## src/rtl/multicycle_controller.sv

```systemverilog
// Multi-cycle RISC-V controller: a Moore FSM that steps each instruction through
// FETCH/DECODE/execute states and drives every datapath select and write enable.
module multicycle_controller (
  input  logic       clk,
  input  logic       rst,
  input  logic [6:0] op,
  input  logic [2:0] func3,
  input  logic [6:0] func7,
  input  logic       Zero,
  input  logic       ALUResult_sign,
  output logic       PCWrite,
  output logic       AdrSrc,
  output logic       IRWrite,
  output logic       MemWrite,
  output logic       RegWrite,
  output logic [1:0] ResultSrc,
  output logic [1:0] ALUSrcA,
  output logic [1:0] ALUSrcB,
  output logic [2:0] ALUControl,
  output logic [2:0] ImmSrc,
  output logic [3:0] fsm_state
);

  localparam logic [6:0] OP_LW   = 7'b0000011;
  localparam logic [6:0] OP_SW   = 7'b0100011;
  localparam logic [6:0] OP_R    = 7'b0110011;
  localparam logic [6:0] OP_I    = 7'b0010011;
  localparam logic [6:0] OP_BR   = 7'b1100011;
  localparam logic [6:0] OP_JAL  = 7'b1101111;
  localparam logic [6:0] OP_JALR = 7'b1100111;
  localparam logic [6:0] OP_LUI  = 7'b0110111;

  localparam logic [2:0] ALU_ADD = 3'b000;
  localparam logic [2:0] ALU_SUB = 3'b001;
  localparam logic [2:0] ALU_AND = 3'b010;
  localparam logic [2:0] ALU_OR  = 3'b011;
  localparam logic [2:0] ALU_SLT = 3'b101;

  typedef enum logic [3:0] {
    S_FETCH    = 4'd0,
    S_DECODE   = 4'd1,
    S_MEMADR   = 4'd2,
    S_MEMREAD  = 4'd3,
    S_MEMWB    = 4'd4,
    S_MEMWRITE = 4'd5,
    S_EXECR    = 4'd6,
    S_EXECI    = 4'd7,
    S_ALUWB    = 4'd8,
    S_BRANCH   = 4'd9,
    S_JAL      = 4'd10,
    S_JALR     = 4'd11,
    S_JALR2    = 4'd12,
    S_LUI      = 4'd13
  } state_t;

  state_t state, state_next;
  logic [2:0] alu_fn;
  logic       taken;
  logic       unused_func7;

  // Only func7[5] (sub vs add) matters to this controller.
  assign unused_func7 = ^{func7[6], func7[4:0]};
  assign fsm_state    = state;

  always_ff @(posedge clk or negedge rst) begin
    if (!rst) state <= S_FETCH;
    else      state <= state_next;
  end

  always_comb begin
    alu_fn = ALU_ADD;
    case (func3)
      3'b000:  alu_fn = (op == OP_R && func7[5]) ? ALU_SUB : ALU_ADD;
      3'b111:  alu_fn = ALU_AND;
      3'b110:  alu_fn = ALU_OR;
      3'b010:  alu_fn = ALU_SLT;
      default: alu_fn = ALU_ADD;
    endcase
  end

  always_comb begin
    taken = 1'b0;
    case (func3)
      3'b000:  taken = Zero;
      3'b001:  taken = !Zero;
      3'b100:  taken = ALUResult_sign;
      3'b101:  taken = !ALUResult_sign;
      default: taken = 1'b0;
    endcase
  end

  always_comb begin
    state_next = S_FETCH;
    case (state)
      S_FETCH: state_next = S_DECODE;
      S_DECODE: begin
        case (op)
          OP_LW, OP_SW: state_next = S_MEMADR;
          OP_R:         state_next = S_EXECR;
          OP_I:         state_next = S_EXECI;
          OP_BR:        state_next = S_BRANCH;
          OP_JAL:       state_next = S_JAL;
          OP_JALR:      state_next = S_JALR;
          OP_LUI:       state_next = S_LUI;
          default:      state_next = S_FETCH;
        endcase
      end
      S_MEMADR:   state_next = (op == OP_LW) ? S_MEMREAD : S_MEMWRITE;
      S_MEMREAD:  state_next = S_MEMWB;
      S_MEMWB:    state_next = S_FETCH;
      S_MEMWRITE: state_next = S_FETCH;
      S_EXECR:    state_next = S_ALUWB;
      S_EXECI:    state_next = S_ALUWB;
      S_ALUWB:    state_next = S_FETCH;
      S_BRANCH:   state_next = S_FETCH;
      S_JAL:      state_next = S_ALUWB;
      S_JALR:     state_next = S_JALR2;
      S_JALR2:    state_next = S_ALUWB;
      S_LUI:      state_next = S_FETCH;
      default:    state_next = S_FETCH;
    endcase
  end

  // Outputs are held at zero while reset is low, even though the state is FETCH.
  always_comb begin
    PCWrite    = 1'b0;
    AdrSrc     = 1'b0;
    IRWrite    = 1'b0;
    MemWrite   = 1'b0;
    RegWrite   = 1'b0;
    ResultSrc  = 2'b00;
    ALUSrcA    = 2'b00;
    ALUSrcB    = 2'b00;
    ALUControl = ALU_ADD;
    ImmSrc     = 3'b000;
    if (rst) begin
      case (state)
        S_FETCH: begin
          IRWrite   = 1'b1;
          PCWrite   = 1'b1;
          ALUSrcB   = 2'b10;
          ResultSrc = 2'b10;
        end
        S_DECODE: begin
          ALUSrcA = 2'b01;
          ALUSrcB = 2'b01;
          ImmSrc  = (op == OP_JAL) ? 3'b011 : 3'b010;
        end
        S_MEMADR: begin
          ALUSrcA = 2'b10;
          ALUSrcB = 2'b01;
          ImmSrc  = (op == OP_SW) ? 3'b001 : 3'b000;
        end
        S_MEMREAD: begin
          AdrSrc = 1'b1;
        end
        S_MEMWB: begin
          ResultSrc = 2'b01;
          RegWrite  = 1'b1;
        end
        S_MEMWRITE: begin
          AdrSrc   = 1'b1;
          MemWrite = 1'b1;
        end
        S_EXECR: begin
          ALUSrcA    = 2'b10;
          ALUControl = alu_fn;
        end
        S_EXECI: begin
          ALUSrcA    = 2'b10;
          ALUSrcB    = 2'b01;
          ALUControl = alu_fn;
        end
        S_ALUWB: begin
          RegWrite = 1'b1;
        end
        S_BRANCH: begin
          ALUSrcA    = 2'b10;
          ALUControl = ALU_SUB;
          PCWrite    = taken;
        end
        S_JAL, S_JALR2: begin
          ALUSrcA = 2'b01;
          ALUSrcB = 2'b10;
          PCWrite = 1'b1;
        end
        S_JALR: begin
          ALUSrcA = 2'b10;
          ALUSrcB = 2'b01;
        end
        S_LUI: begin
          ImmSrc    = 3'b100;
          ResultSrc = 2'b11;
          RegWrite  = 1'b1;
        end
        default: ;
      endcase
    end
  end

endmodule

```

## config.mk

```make
export PLATFORM = ihp-sg13g2
export DESIGN_NAME = multicycle_controller
export DESIGN_NICKNAME = d
export VERILOG_FILES = /design/src/rtl/multicycle_controller.sv
export SDC_FILE = /design/constraint.sdc
export NUM_CORES = 1
export LEC_CHECK = 0
export ABC_AREA = 1
export CAP_MARGIN = 20
export CELL_PAD_IN_SITES_DETAIL_PLACEMENT = 2
export CELL_PAD_IN_SITES_GLOBAL_PLACEMENT = 2
export CORE_AREA = 17 17 80 83
export DETAILED_ROUTE_END_ITERATION = 8
export DIE_AREA = 0 0 97 100
export DONT_BUFFER_PORTS = 1
export GPL_TIMING_DRIVEN = 1
export PLACE_DENSITY = 0.77
export SLEW_MARGIN = 20
export SYNTH_ARGS = -nofsm -noshare
export SYNTH_HDL_FRONTEND = slang
export SYNTH_SLANG_ARGS = --single-unit
export TNS_END_PERCENT = 20
```

## constraint.sdc

```tcl
create_clock -name clk -period 1.6 [get_ports clk]
set_input_delay 0.16 -clock clk [delete_from_list [all_inputs] [get_ports clk]]
set_output_delay 0.16 -clock clk [all_outputs]
set_load 0.02 [all_outputs]
```

## ihp-sg13g2_excerpts/config.mk

```make
# Excerpt of ihp-sg13g2/config.mk
# A value set with ?= is a default, which the design's own settings replace.
export DONT_USE_CELLS += \
sg13g2_lgcp_1 \
sg13g2_sighold \
sg13g2_slgcp_1 \
sg13g2_dfrbp_2
export IO_PLACER_V ?= Metal2
export IO_PLACER_H ?= Metal3
export CORE_MARGIN ?= 17.5
export PLACE_DENSITY ?= 0.65
export MIN_ROUTING_LAYER    ?= Metal2
export MAX_ROUTING_LAYER    ?= Metal5
```

## ihp-sg13g2_excerpts/tech.lef

```lef
# Excerpt of ihp-sg13g2/lef/sg13g2_tech.lef
LAYER Metal1
  TYPE ROUTING ;
  DIRECTION HORIZONTAL ;
  PITCH 0.42 ;
  WIDTH 0.16 ;
END Metal1
LAYER Metal2
  TYPE ROUTING ;
  DIRECTION VERTICAL ;
  PITCH 0.48 ;
  WIDTH 0.20 ;
END Metal2
LAYER Metal3
  TYPE ROUTING ;
  DIRECTION HORIZONTAL ;
  PITCH 0.42 ;
  WIDTH 0.20 ;
END Metal3
LAYER Metal4
  TYPE ROUTING ;
  DIRECTION VERTICAL ;
  PITCH 0.48 ;
  WIDTH 0.20 ;
END Metal4
LAYER Metal5
  TYPE ROUTING ;
  DIRECTION HORIZONTAL ;
  PITCH 0.42 ;
  WIDTH 0.20 ;
END Metal5
# Excerpt of ihp-sg13g2/lef/sg13g2_stdcell.lef
SITE CoreSite
  CLASS CORE ;
  SIZE 0.48 BY 3.78 ;
END CoreSite
```

## ihp-sg13g2_excerpts/setRC.tcl

```tcl
# Excerpt of ihp-sg13g2/setRC.tcl
# kohm/um and pF/um, for estimates until the routed wires are extracted.
set_layer_rc -layer Metal2 -resistance 2.53519E-03 -capacitance 1.69121E-04
set_layer_rc -layer Metal3 -resistance 1.54329E-03 -capacitance 1.82832E-04
set_layer_rc -layer Metal4 -resistance 6.31424E-04 -capacitance 1.66454E-04
set_layer_rc -layer Metal5 -resistance 6.84051E-04 -capacitance 8.57431E-05
set_wire_rc -signal -resistance 2.07259E-03 -capacitance 1.73072E-04
set_wire_rc -clock -resistance 2.48603E-03 -capacitance 1.44812E-04
```

## ihp-sg13g2_excerpts/cells.lib

```liberty
/* Excerpt of the cell library that the flow read, with its values unchanged. Cells: for some kinds
   of gate, the type with the most total area after synthesis of run 1. It also covers part of the
   worst setup path after synthesis of run 1. Some of that path's arcs have their delay table, in
   full. Other cells, attributes and tables are omitted. */
/* ihp-sg13g2/lib/sg13g2_stdcell_typ_1p20V_25C.lib */
library (sg13g2_stdcell_typ_1p20V_25C) {
  delay_model : table_lookup;
  capacitive_load_unit (1,pf);
  leakage_power_unit : "1pW";
  time_unit : "1ns";
  voltage_unit : "1V";
  input_threshold_pct_fall : 50;
  input_threshold_pct_rise : 50;
  nom_temperature : 25;
  nom_voltage : 1.2;
  output_threshold_pct_fall : 50;
  output_threshold_pct_rise : 50;
  slew_lower_threshold_pct_fall : 20;
  slew_lower_threshold_pct_rise : 20;
  slew_upper_threshold_pct_fall : 80;
  slew_upper_threshold_pct_rise : 80;
  operating_conditions (sg13g2_stdcell_typ_1p20V_25C) {
    process : 1;
    temperature : 25;
    voltage : 1.2;
  }
  lu_table_template (TIMING_DELAY_7x7ds1) {
    variable_1 : input_net_transition;
    variable_2 : total_output_net_capacitance;
  }
  cell (sg13g2_dfrbpq_1) {
    area : 48.9888;
    cell_leakage_power : 510.516;
    pin (Q) {
      direction : "output";
      function : "IQ";
    }
    pin (CLK) {
      direction : "input";
      capacitance : 0.00276968;
    }
    pin (D) {
      direction : "input";
      capacitance : 0.00141962;
    }
    pin (RESET_B) {
      direction : "input";
      capacitance : 0.00508666;
    }
    ff (IQ,IQN) {
      clear : "RESET_B'";
      clocked_on : "CLK";
      next_state : "D";
    }
  }
  cell (sg13g2_inv_1) {
    area : 5.4432;
    cell_leakage_power : 63.0032;
    pin (Y) {
      direction : "output";
      function : "!(A)";
    }
    pin (A) {
      direction : "input";
      capacitance : 0.00286745;
    }
  }
  cell (sg13g2_nand2_1) {
    area : 7.2576;
    cell_leakage_power : 81.2456;
    pin (Y) {
      direction : "output";
      function : "!(A*B)";
      timing () {
        related_pin : "B";
        timing_sense : negative_unate;
        timing_type : combinational;
        cell_rise (TIMING_DELAY_7x7ds1) {
          index_1 ("0.0186, 0.0966, 0.174, 0.3294, 0.6408, 1.263, 2.5074");
          index_2 ("0.001, 0.0234, 0.039, 0.0648, 0.108, 0.18, 0.3");
          values ( \
            "0.0264791, 0.090237, 0.133536, 0.204924, 0.324401, 0.523744, 0.855106", \
            "0.0522366, 0.133473, 0.178013, 0.249646, 0.36911, 0.568743, 0.899858", \
            "0.0659379, 0.1681, 0.217453, 0.29175, 0.411651, 0.610547, 0.942475", \
            "0.0840519, 0.222351, 0.284003, 0.369849, 0.497313, 0.699015, 1.03054", \
            "0.106256, 0.301444, 0.384298, 0.495999, 0.649235, 0.869541, 1.20945", \
            "0.131124, 0.403961, 0.522651, 0.673976, 0.877915, 1.15026, 1.53505", \
            "0.154918, 0.530652, 0.699457, 0.919187, 1.20134, 1.57142, 2.06205" \
          );
        }
      }
    }
    pin (A) {
      direction : "input";
      capacitance : 0.00288593;
    }
    pin (B) {
      direction : "input";
      capacitance : 0.00297812;
    }
  }
  cell (sg13g2_nor2_1) {
    area : 7.2576;
    cell_leakage_power : 82.9235;
    pin (Y) {
      direction : "output";
      function : "!(A+B)";
      timing () {
        related_pin : "B";
        timing_sense : negative_unate;
        timing_type : combinational;
        cell_rise (TIMING_DELAY_7x7ds1) {
          index_1 ("0.0186, 0.0966, 0.174, 0.3294, 0.6408, 1.263, 2.5074");
          index_2 ("0.001, 0.0234, 0.039, 0.0648, 0.108, 0.18, 0.3");
          values ( \
            "0.0354437, 0.167884, 0.257977, 0.406183, 0.654438, 1.06774, 1.75696", \
            "0.0583183, 0.203188, 0.293381, 0.442158, 0.690831, 1.10461, 1.79402", \
            "0.0706742, 0.236449, 0.327929, 0.476635, 0.725244, 1.14, 1.82824", \
            "0.0875366, 0.294866, 0.395804, 0.54924, 0.798443, 1.21217, 1.90141", \
            "0.110238, 0.382659, 0.507416, 0.682432, 0.944948, 1.36212, 2.05097", \
            "0.139966, 0.503209, 0.664244, 0.885028, 1.19355, 1.64636, 2.34522", \
            "0.178398, 0.659607, 0.878351, 1.16965, 1.5666, 2.11326, 2.89652" \
          );
        }
      }
    }
    pin (A) {
      direction : "input";
      capacitance : 0.00304068;
    }
    pin (B) {
      direction : "input";
      capacitance : 0.00291906;
    }
  }
  cell (sg13g2_o21ai_1) {
    area : 9.072;
    cell_leakage_power : 126.64;
    pin (Y) {
      direction : "output";
      function : "!((A1+A2)*B1)";
    }
    pin (A1) {
      direction : "input";
      capacitance : 0.00337155;
    }
    pin (A2) {
      direction : "input";
      capacitance : 0.0033406;
    }
    pin (B1) {
      direction : "input";
      capacitance : 0.00320963;
    }
  }
}
```

## After elaboration in Yosys (flattened, before gate mapping)

Cells that the tools add are included.
W data, S select, Z words.

| storage, ports and cells | value |
|---|---|
| bits in registers | 4 |
| input bits | 21 |
| output and inout bits | 21 |
| logic and storage cells | 70 |

| operators by class | value |
|---|---|
| eq/ne operators | 27 |
| mux-type cells | 28 |
| reductions and logical operators | 14 |

Operator list:

| cell | number |
|---|---|
| $pmux W4 S7 | 1 |
| $eq A4 B4 Y1 const B | 6 |
| $pmux W4 S6 | 1 |
| $eq A7 B6 Y1 const B | 3 |
| $eq A7 B7 Y1 const B | 3 |
| $eq A4 B3 Y1 const B | 4 |
| $eq A3 B3 Y1 const B | 4 |
| $mux W1 | 12 |
| $pmux W3 S4 | 1 |
| $mux W3 | 3 |
| $pmux W3 S3 | 1 |
| $reduce_or A3 Y1 | 3 |
| $eq A4 B2 Y1 const B | 2 |
| $pmux W2 S2 | 2 |
| $reduce_or A4 Y1 | 2 |
| $eq A7 B2 Y1 const B | 1 |
| $eq A7 B5 Y1 const B | 1 |
| $mux W2 | 3 |
| $pmux W2 S3 | 1 |
| $pmux W3 S2 | 1 |
| $reduce_or A2 Y1 | 3 |
| $reduce_or A5 Y1 | 1 |
| $eq A4 B1 Y1 const B | 1 |
| $logic_not A4 Y1 | 1 |
| other kinds (7) | 8 |

## Logic depth before layout (Yosys ltp)

Gate-level depths: netlist of run 1.

| logic depth | value |
|---|---|
| depth in word-level cells | 6 |
| depth in mapped cells | 8 |
| mapped depth without buffers | 8 |

## Least setup slack after synthesis of run 1

No wires, ideal clock.

| timing | value |
|---|---|
| path type | reg-to-output |
| start | register state[1], in the netlist fsm_state[1] |
| end | output port ImmSrc[0] |
| arrival | 0.867 ns |
| required time | 1.440 ns |
| path slack | 0.573 ns |
| stages on the path, launching flop included | 6 |
| path buffers | 0 |
| cell sequence | dfrbpq_1 -> inv_4 -> nand3_1 -> nor2_1 -> nand3_1 -> nand2_1 |

| on the way | value |
|---|---|
| word-level cells in the longest chain between the ends | 3 |
| elaborated cells between the ends (all ways) | 5 |
| classes of those cells | eq/ne (3); mux (2) |

RTL lines:

| element | line | text |
|---|---|---|
| start: declaration | 56 | `state_t state, state_next;` |
| start signal: assignment | 67 | `else state <= state_next;` |
| $eq A4 B4 Y1 (tied with other cells) | 137 | `case (state)` |
| $pmux W3 S3 * | 137 |  |
| $mux W3 * | 136 | `if (rst) begin` |
| end: declaration | 20 | `output logic [2:0] ImmSrc,` |

Every way passes the cells marked *; elsewhere a longest branch is shown, timed or not.

## Worst setup path after layout of run 1

| timing | value |
|---|---|
| start | register state[2], in the netlist fsm_state[2] |
| end | output port ALUSrcB[0] |

| on the way | value |
|---|---|
| word-level cells in the longest chain between the ends | 4 |
| elaborated cells between the ends (all ways) | 11 |
| classes of those cells | eq/ne (6); mux (2); reduce/logical (3) |

RTL lines:

| element | line | text |
|---|---|---|
| $eq A4 B1 Y1 (tied with other cells) | 137 |  |
| $reduce_or A4 Y1 (no source line) or $reduce_or A3 Y1 (tied branches) | n/a |  |
| $pmux W2 S2 * | 137 |  |
| $mux W2 * | 136 |  |
| end: declaration | 18 | `output logic [1:0] ALUSrcB,` |

Marks and branches as above.

## Cells and area after synthesis of run 1, for the excerpt's cell types

Cells by type:

| library cell | number | area (sq um) |
|---|---|---|
| nand2_1 | 35 | 254.0 |
| dfrbpq_1 | 4 | 196.0 |
| nor2_1 | 24 | 174.2 |
| inv_1 | 21 | 114.3 |
| o21ai_1 | 6 | 54.4 |
| types not in the excerpt (12) | 34 | 335.7 |
| all cells | 124 | 1128.6 |

## Slew, load and delay along the worst setup path after synthesis of run 1

No wires, ideal clock.

| start of the path | value |
|---|---|
| path type | reg-to-output |
| launch clock arrival | 0.0000 ns |

Arcs:

| library cell | timing arc | transitions | input slew (ns) | fanout | load capacitance (pF) | cell delay (ns) | arrival at the output (ns) |
|---|---|---|---|---|---|---|---|
| dfrbpq_1 | CLK to Q | rise to fall | 0.0000 | 8 | 0.0485 | 0.2558 | 0.2558 |
| inv_4 | A to Y | fall to rise | 0.1535 | 2 | 0.0059 | 0.0423 | 0.2981 |
| nand3_1 | A to Y | rise to fall | 0.0355 | 4 | 0.0114 | 0.1136 | 0.4117 |
| nor2_1 | B to Y | fall to rise | 0.1280 | 3 | 0.0254 | 0.2282 | 0.6399 |
| nand3_1 | C to Y | rise to fall | 0.2294 | 1 | 0.0029 | 0.1214 | 0.7612 |
| nand2_1 | B to Y | fall to rise | 0.0670 | 1 | 0.0200 | 0.1057 | 0.8669 |

| at the end point | value |
|---|---|
| arrival | 0.8669 ns |
| required time | 1.4400 ns |
| path slack | 0.5731 ns |

==> results of run 1 <==
power groups by stage:
stage          logic (mW)  registers, mW  clock network [mW]
2_1_floorplan       0.123          0.180                   0
3_3_place_gp        0.152          0.192                   0
3_5_place_dp        0.159          0.192                   0
4_1_cts             0.160          0.190              0.0628
5_1_grt             0.178          0.194              0.0717
6_report            0.158          0.190              0.0631
per-stage QoR:
stage / worst slack [ns] / hold WS, ns
detailed placement: 0.3548 / 0.2612
global placement: 0.3852 / 0.2608
CTS: 0.2006 / 0.1200
global route: 0.08705 / 0.1041
floorplan: 0.5731 / 0.2570
finish: 0.2126 / 0.1150
placed cells by master (no fill, tap or decap):
cell type and instances:
nor4_1 3, nand2_2 2, xnor2_1 1, nor3_2 1
nor3_1 5, inv_1 21, nand2_1 35, nor2_1 24
buf_2 3, o21ai_1 6, a21oi_1 2, nor2_2 1
nand2b_1 2, nand3_1 12, nor2b_1 3, dfrbpq_1 4
buf_1 3, inv_4 1, nand4_1 1
layout make-up:
type | instances | area (um^2)
repair buffers | 3 | 21.77
inverters | 22 | 125.2
clock buffers | 3 | 27.22
flip-flops and latches | 4 | 196.0
fillers | 303 | 2596
multi-input cells | 98 | 807.4
routing by layer:
layer,track usage,up-vias
Metal1,-,404
Metal2,0.1273,345
Metal3,0.08242,0
Metal4,0,0
Metal5,0,-
cells by family after synthesis:
family,Yosys count
and+or+nand+nor,89
buffers and inverters,22
AOI/OAI and AO/OA,8
DFF,4
xor gates and xnor gates,1
worst max path at each step:
stage,start,end,slack [ns],depth (start not counted)
2_1_floorplan,fsm_state[1],ImmSrc[0],0.57,5
3_3_place_gp,fsm_state[2],ALUSrcB[0],0.39,6
3_5_place_dp,fsm_state[2],ALUSrcB[0],0.35,6
4_1_cts,fsm_state[2],ALUSrcB[0],0.20,6
5_1_grt,fsm_state[2],ALUSrcB[0],0.09,6
6_report,fsm_state[2],ALUSrcB[0],0.21,6
==> run summary, run 1 <==
Rows -> 16
Mux cell area share after synthesis -> 0
Worst Hold Class -> in2async
Final setup violation count -> 0
Max-fanout violation count -> 0
Vias per inst -> 5.762
H-tree depth -> 1
Reg2reg path depth -> 5
Clk pin slew, worst setup/hold paths -> 0.03 ns
Synthesis Warnings -> 1
Gate power share -> 0.384
Crit path max-delay family -> simple AND/OR/NAND/NOR gates
CP bufs+invs -> 1
Worst r2r src -> fsm_state[2]
Outcome -> finished, final reports clean
Simple-Gate Fraction of Synth Area -> 0.6383
Clock network power share -> 0.153
Syn Inst Count -> 124
Total Wirelength -> 3.357 mm
Max VDD drop -> 0.7542 mV
Minimum clock period -> 1.387 ns
Register area share after synthesis -> 0.1736
Clock Skew -> 0.004613 ns
Total Power -> 411.5 uW
Critical path required time -> 1.44 ns
Post-CTS Resized -> 0
Fin crit share -> 0.8671
Post-CTS setup buffers -> 0
First-pass GRT wire length -> 5.443 mm
Initial antenna violation count -> 0
Vias -> 749
Post-route core utilization -> 0.3120
Wl on Metal2 -> 1.711 mm
PortBufs -> 0
Total gr overflow -> 0
Primary FF master, synth -> dfrbpq_1
Sw Share -> 0.4323
Largest family of logic cells by synthesized area -> simple AND/OR/NAND/NOR gates
ANT nets after route -> 0
Clock Path Buffers -> 2
Worst path slowest cell -> dfrbpq_1
Worst-Margin Slew -> 0.4391 ns
CP Class -> reg2out
Cells after DPL -> 127
CTS tree -> built
CTS sink cnt -> 4
Worst setup SP type -> flop
Number of DRC markers in iteration 0 -> 19
First-pass DRT Iterations -> 3
WL per Instance -> 25.82 um
Clock Latency Late Sink -> 0.14 ns
P_int -> 233.5 uW
Netlist Area Pre-Place -> 1129 um^2
Core region area -> 3774 um^2
Post-synth top area cell -> nand2_1
Slew margin rel. -> 0.8249
Cell variety after synth -> 17
Final Hold Vio Count -> 0
Layout area overhead -> 4.341%
Area contributors post-synth -> nand2_1, dfrbpq_1, nor2_1, inv_1, nand3_1
Final GP Congestion -> 0.5230
Post-Layout Cell Count -> 130
Die height -> 100 um
Starting density of the core -> 0.2990
Crit-path max cell delay -> 0.34 ns
DR DRC count -> 0
Share of the synthesized area in the top cell type -> 0.2251
Nets -> 153
Crit. End Element -> output pin
Highest metal used -> Metal3
Post-DP HPWL -> 2.918 mm
Clock root cell -> buf_2
IO Count -> 42
DR WL Metal4 -> 0 um
TAP cells -> 0
Fraction of layout cells with a size suffix above 1 -> 0.06154
Pin count of the biggest net entering global routing -> 12
Die area -> 9700 um^2
Compound-Gate Fraction of Synth Area -> 0.06431
Most frequent cells after synthesis -> nand2_1, nor2_1, inv_1, nand3_1, o21ai_1
XOR/XNOR Fraction of Synth Area -> 0.01286
Setup slack, reg-to-reg -> 0.61 ns
CTS buffer count -> 3
F_max -> 720.8 MHz
Power per standard cell area -> 349.5 nW/um^2
Critical path arrival -> 1.23 ns
Synth Register Bits -> 4
Leakage power -> 157.2 nW
Seq pwr share -> 0.462
Mapped Avg Cell Area -> 9.101 um^2
Total global-route track usage -> 0.05081
Reg2Reg Capture Point -> fsm_state[3]
Psw -> 177.9 uW
Chip Width -> 97 um
CP Max Fanout -> 8
RSZ-0062 raised after global routing -> false
Cts hold-fix bufs -> 0
Slew Limit Fails -> 0
Max-Cap Viols -> 0
Max FFs per register -> 4
Vias in the first global route -> 850
Fin Setup TNS -> 0 ns
Design Area, Final -> 1178 um^2
Metal3 WL -> 1.645 mm
Post-synth net total -> 145
ANT cells -> 0
Most common cell in the netlist -> nand2_1
Crit-path cells -> nor2_2 > inv_1 > nand2_1 > nor2_1 > nor2b_1 > nor3_1
Placed Area -> 1150 um^2
No activity file was read; power rests on OpenSTA's default activity.
==> run 2: changes to the inputs <==
clock period = 1.5 ns   (was 1.6 ns; I/O delays follow)
==> run summary, run 2 (synthesis results as in run 1) <==
Metal3 Track Usage GR -> 0.08128 (was 0.08242)
IO Count -> 42 (unchanged)
Final setup violation count -> 0 (unchanged)
Number of DRC markers in iteration 0 -> 36 (was 19)
ANT cells -> 0 (unchanged)
Critical path arrival -> 1.17 ns (was 1.23 ns)
CTS sink cnt -> 4 (unchanged)
Rows -> 16 (unchanged)
Crit-path cells -> buf_1 > nand2_1 > nand2_1 > nor2_1 > nor2b_1 > nor3_1 (was nor2_2 > inv_1 > nand2_1 > nor2_1 > nor2b_1 > nor3_1)
Fin crit share -> 0.8786
Worst path slowest cell -> nor3_1 (was dfrbpq_1)
H-tree depth -> 1 (unchanged)
Total Wirelength -> 3.495 mm (was 3.357 mm)
Crit-path max cell delay -> 0.27 ns (was 0.34 ns)
ANT nets after route -> 0 (unchanged)
Seq pwr share -> 0.461 (was 0.462)
Final Hold Vio Count -> 0 (unchanged)
Sw Share -> 0.4222 (was 0.4323)
P_int -> 249.8 uW (was 233.5 uW)
Gr busiest metal -> Metal2 (unchanged)
Max FFs per register -> 4 (unchanged)
Clock root cell -> buf_2 (unchanged)
Leakage power -> 151.3 nW (was 157.2 nW)
PortBufs -> 0 (unchanged)
Core region area -> 3774 um^2 (unchanged)
TAP cells -> 0 (unchanged)
Register area -> 196.0 um^2 (unchanged)
Post-CTS setup buffers -> 0 (unchanged)
Area of the multi-input gates -> 807.4 um^2 (unchanged)
Clk pin slew, worst setup/hold paths -> 0.03 ns (about the same)
Filler instances -> 324 (was 303)
Commonest non-fill, non-tap cell in the layout -> nand2_1 (unchanged)
Max-fanout violation count -> 0 (unchanged)
Pin count of the biggest net entering global routing -> 12 (unchanged)
Most frequent cells in the layout -> nand2_1, nor2_1, inv_1 (unchanged)
Die height -> 100 um (unchanged)
First-pass DRT Iterations -> 4 (was 3)
Worst setup SP type -> flop (unchanged)
Vias in the first global route -> 855 (was 850)
Outcome -> finished, final reports clean (unchanged)
Crit. End Element -> output pin (unchanged)
Total global-route track usage -> 0.05226 (was 0.05081)
Max-Cap Viols -> 0 (unchanged)
First-pass GRT wire length -> 5.515 mm (was 5.443 mm)
Initial antenna violation count -> 0 (unchanged)
Slew margin rel. -> 0.8710 (was 0.8249)
Clock network power share -> 0.151 (was 0.153)
Vias per inst -> 5.791 (was 5.762)
Gate power share -> 0.388 (was 0.384)
Fraction of layout cells with a size suffix above 1 -> 0.05970 (was 0.06154)
Chip Width -> 97 um (unchanged)
RSZ-0062 raised after global routing -> false (unchanged)
F_max -> 758.8 MHz
Cts hold-fix bufs -> 0 (unchanged)
Minimum clock period -> 1.318 ns
CP bufs+invs -> 1 (unchanged)
WL per Instance -> 26.08 um (was 25.82 um)
Die area -> 9700 um^2 (unchanged)
Crit path max-delay family -> simple AND/OR/NAND/NOR gates (unchanged)
Design Area, Final -> 1207 um^2 (was 1178 um^2)
Total gr overflow -> 0 (unchanged)
Final GP Congestion -> 0.5214 (was 0.5230)
Clock Latency Late Sink -> 0.13 ns (was 0.14 ns)
Clock Path Buffers -> 2 (unchanged)
CP Max Fanout -> 6 (was 8)
Power per standard cell area -> 358.5 nW/um^2 (was 349.5 nW/um^2)
Nets -> 157 (was 153)
CP Class -> reg2out (unchanged)
Post-DP HPWL -> 3.017 mm (was 2.918 mm)
CTS tree -> built (unchanged)
GRT Metal2 Usage -> 0.1359 (was 0.1273)
DR DRC count -> 0 (unchanged)
Layout area overhead -> 6.914% (was 4.341%)
Post-CTS Resized -> 0 (unchanged)
Psw -> 182.7 uW (was 177.9 uW)
Slew Limit Fails -> 0 (unchanged)
CTS buffer count -> 3 (unchanged)
Critical path required time -> 1.35 ns (was 1.44 ns)
Fin Setup TNS -> 0 ns (unchanged)
Vias -> 776 (was 749)
Placed Area -> 1179 um^2 (was 1150 um^2)
Worst Hold Class -> in2async (unchanged)
Max VDD drop -> 0.9180 mV (was 0.7542 mV)
Worst-Margin Slew -> 0.3234 ns (was 0.4391 ns)
Clock Skew -> 0.001249 ns (was 0.004613 ns)
GRT Metal4 Usage -> 0 (unchanged)
Starting density of the core -> 0.2990 (unchanged)
CP most frequent cell -> nand2_1
run 2: changes by cell type in the layout (fill, tap and decap cells not counted), sizes merged:
cell / delta
buf: +4
run 2: cell type report:
class	instances	share of cell area
timing repair buffer	7	0.04211
inverter	22	0.1038
multi-input combinational	98	0.6692
sequential	4	0.1624
clock buffer	3	0.02256
run 2: worst register-to-register path: stages, from the launching register on:
cell and delay (ns):
dfrbpq_1 0.26, buf_1 0.19, nand2_1 0.12, nand2_1 0.11
nor2_1 0.05, nor2b_1 0.07, nand2_1 0.06
run 2: worst paths after layout:
check	end	slack, ns	start	cells after the start
min in group clk	fsm_state[1]	0.17	op[5]	3
max in group asynchronous	fsm_state[2]	1.37	rst	0
worst max-delay path	ALUSrcB[0]	0.18	fsm_state[2]	6
worst min-delay path	fsm_state[3]	0.11	rst	0
worst max register to register	fsm_state[3]	0.53	fsm_state[2]	6
worst min register to register	fsm_state[0]	0.50	fsm_state[2]	3
run 2: power by group through the flow:
stage | clock (mW) | sequential (mW) | combinational, mW
finish | 0.0651 | 0.200 | 0.168
global route | 0.0720 | 0.202 | 0.192
CTS | 0.0658 | 0.200 | 0.173
detailed placement | 0 | 0.202 | 0.172
global placement | 0 | 0.202 | 0.166
floorplan | 0 | 0.192 | 0.131
run 2: metal layers:
metal   routed length, um  vias to the layer above
Metal5                  0                        -
Metal2               1806                      359
Metal3               1655                        6
Metal4                 32                        0
Metal1                  -                      411
run 2: metrics by stage:
stage | utilization | worst slack [ns] | hold slack, ns | total power, mW | instances
after CTS | 0.3197 | 0.1724 | 0.1120 | 0.4393 | 134
after detailed placement | 0.3125 | 0.3282 | 0.2520 | 0.3738 | 131
after global placement | 0.3125 | 0.3425 | 0.2510 | 0.3675 | 131
final | 0.3197 | 0.1821 | 0.1096 | 0.4326 | 134
after global routing | 0.3197 | 0.06070 | 0.1019 | 0.4661 | 134
after floorplan | - | 0.4831 | 0.2470 | 0.3231 | 124
==> run 3: changes to the inputs <==
--- a/config.mk
+++ b/config.mk
@@ -16,4 +16,5 @@
 export GPL_TIMING_DRIVEN = 1
 export PLACE_DENSITY = 0.77
+export SKIP_CTS_REPAIR_TIMING = 1
 export SLEW_MARGIN = 20
 export SYNTH_ARGS = -nofsm -noshare
==> constraint.sdc (replaced) <==
create_clock -name clk -period 1.5 [get_ports clk]
set_input_delay 0.15 -clock clk [delete_from_list [all_inputs] [get_ports clk]]
set_output_delay 0.15 -clock clk [all_outputs]
set_load 0.1 [all_outputs]
==> run summary, run 3 (synthesis results as in run 1) <==
Die area -> 9700 um^2 (unchanged)
Highest metal used -> Metal4 (unchanged)
Fraction of layout cells with a size suffix above 1 -> 0.2568 (was 0.05970)
Rows -> 16 (unchanged)
Design Area, Final -> 1588 um^2 (was 1207 um^2)
Chip Width -> 97 um (unchanged)
Clk pin slew, worst setup/hold paths -> 0.03 ns (about the same)
CTS tree -> built (unchanged)
First-pass DRT Iterations -> 4 (unchanged)
Pre-CTS setup slack -> 0.3750 ns (was 0.3282 ns)
Crit. End Element -> output pin (unchanged)
Clock Skew -> 0.0006524 ns (was 0.001249 ns)
Number of DRC markers in iteration 0 -> 29 (was 36)
Max FFs per register -> 4 (unchanged)
Post-DP HPWL -> 3.054 mm (was 3.017 mm)
H-tree depth -> 1 (unchanged)
Worst Hold Class -> in2async (unchanged)
Nets -> 171 (was 157)
CP Class -> reg2out (unchanged)
RSZ-0062 raised after global routing -> false (unchanged)
Pin count of the biggest net entering global routing -> 12 (unchanged)
Total global-route track usage -> 0.05326 (was 0.05226)
Placed Area -> 1560 um^2 (was 1179 um^2)
DR DRC count -> 0 (unchanged)
Wl on Metal2 -> 1.811 mm (was 1.806 mm)
PortBufs -> 0 (unchanged)
Outcome -> finished, final reports clean (unchanged)
F_max -> 788.9 MHz (was 758.8 MHz)
Clock Latency Late Sink -> 0.14 ns (was 0.13 ns)
Total Wirelength -> 3.420 mm (was 3.495 mm)
Vias in the first global route -> 940 (was 855)
Vias per inst -> 5.514 (was 5.791)
ANT cells -> 0 (unchanged)
Core region area -> 3774 um^2 (unchanged)
WL per Instance -> 23.11 um (was 26.08 um)
DR WL Metal4 -> 7 um (was 32 um)
CTS sink cnt -> 4 (unchanged)
Commonest non-fill, non-tap cell in the layout -> nand2_1 (unchanged)
Filler instances -> 287 (was 324)
Clock root cell -> buf_2 (unchanged)
Starting density of the core -> 0.2990 (unchanged)
Fin crit share -> 0.8450 (was 0.8786)
Power per standard cell area -> 501.9 nW/um^2 (was 358.5 nW/um^2)
Final GP Congestion -> 0.5193 (was 0.5214)
Fin Setup TNS -> 0 ns (unchanged)
Initial antenna violation count -> 0 (unchanged)
Slew Limit Fails -> 0 (unchanged)
Max-fanout violation count -> 0 (unchanged)
Worst-Margin Slew -> 0.4253 ns (was 0.3234 ns)
Final setup violation count -> 0 (unchanged)
Layout area overhead -> 40.68% (was 6.914%)
Metal3 WL -> 1.601 mm (was 1.655 mm)
Total gr overflow -> 0 (unchanged)
Die height -> 100 um (unchanged)
Vias -> 816 (was 776)
Leakage power -> 140.1 nW (was 151.3 nW)
TAP cells -> 0 (unchanged)
Worst setup SP type -> flop (unchanged)
Total Power -> 796.7 uW (was 432.6 uW)
Final WS setup -> 0.2325 ns (was 0.1821 ns)
WHS -> 0.1092 ns (was 0.1096 ns)
ANT nets after route -> 0 (unchanged)
CTS buffer count -> 3 (unchanged)
First-pass GRT wire length -> 5.752 mm (was 5.515 mm)
Final Hold Vio Count -> 0 (unchanged)
Critical path arrival -> 1.12 ns (was 1.17 ns)
Most frequent cells in the layout -> nand2_1, nor2_1, inv_1 (unchanged)
Slew margin rel. -> 0.8304 (was 0.8710)
IO Count -> 42 (unchanged)
Critical path required time -> 1.35 ns (about the same)
Max-Cap Viols -> 0 (unchanged)
CP Max Fanout -> 8 (was 6)
Minimum clock period -> 1.268 ns (was 1.318 ns)
Clock Path Buffers -> 2 (unchanged)
Max VDD drop -> 4.504 mV (was 0.9180 mV)
[run 3: changes by cell type in the layout (fill, tap and decap cells not counted), sizes merged]
| cell | delta |
|---|---|
| buf | +14 |
[run 3: layout make-up]
cell class / instances / area [um^2] / area share
Inverter: 22 / 128.8 / 0.08114
Clock buffer: 3 / 27.22 / 0.01714
Sequential cell: 4 / 203.2 / 0.1280
Timing Repair Buffer: 21 / 373.8 / 0.2354
Multi-Input combinational cell: 98 / 854.6 / 0.5383
[run 3: critical path: stages, from the launching register on]
cell,delay [ns]
dfrbpq_2,0.23
inv_4,0.03
nand3_1,0.24
inv_1,0.08
nand3_1,0.11
nor2_1,0.07
nand2_1,0.07
nand2_2,0.06
buf_16,0.09
[run 3: per-layer routing]
layer	up-vias	track usage
Metal1	443	-
Metal2	369	0.1369
Metal3	4	0.08393
Metal4	0	0
Metal5	-	0
[run 3: through the flow]
stage	util	std cells
after floorplan	-	124
after global placement	0.4135	145
after detailed placement	0.4135	145
after CTS	0.4207	148
after global routing	0.4207	148
final	0.4207	148
[run 3: worst paths after layout]
check                                   from      endpoint  slack (ns)  cells after the start
worst max-delay path            fsm_state[1]       PCWrite        0.23                      8
worst min-delay path                     rst  fsm_state[2]        0.11                      0
worst max register to register  fsm_state[3]  fsm_state[3]        0.59                      5
worst min register to register  fsm_state[0]  fsm_state[0]        0.41                      3
max in group asynchronous                rst  fsm_state[3]        1.37                      0
min in group clk                       op[5]  fsm_state[0]        0.17                      3
[run 3: power breakdown]
part	total (mW)	switching, mW	internal, mW
clock	0.0656	0.0265	0.0390
sequential	0.191	0.0192	0.172
combinational	0.540	0.382	0.158
total	0.797	0.428	0.369
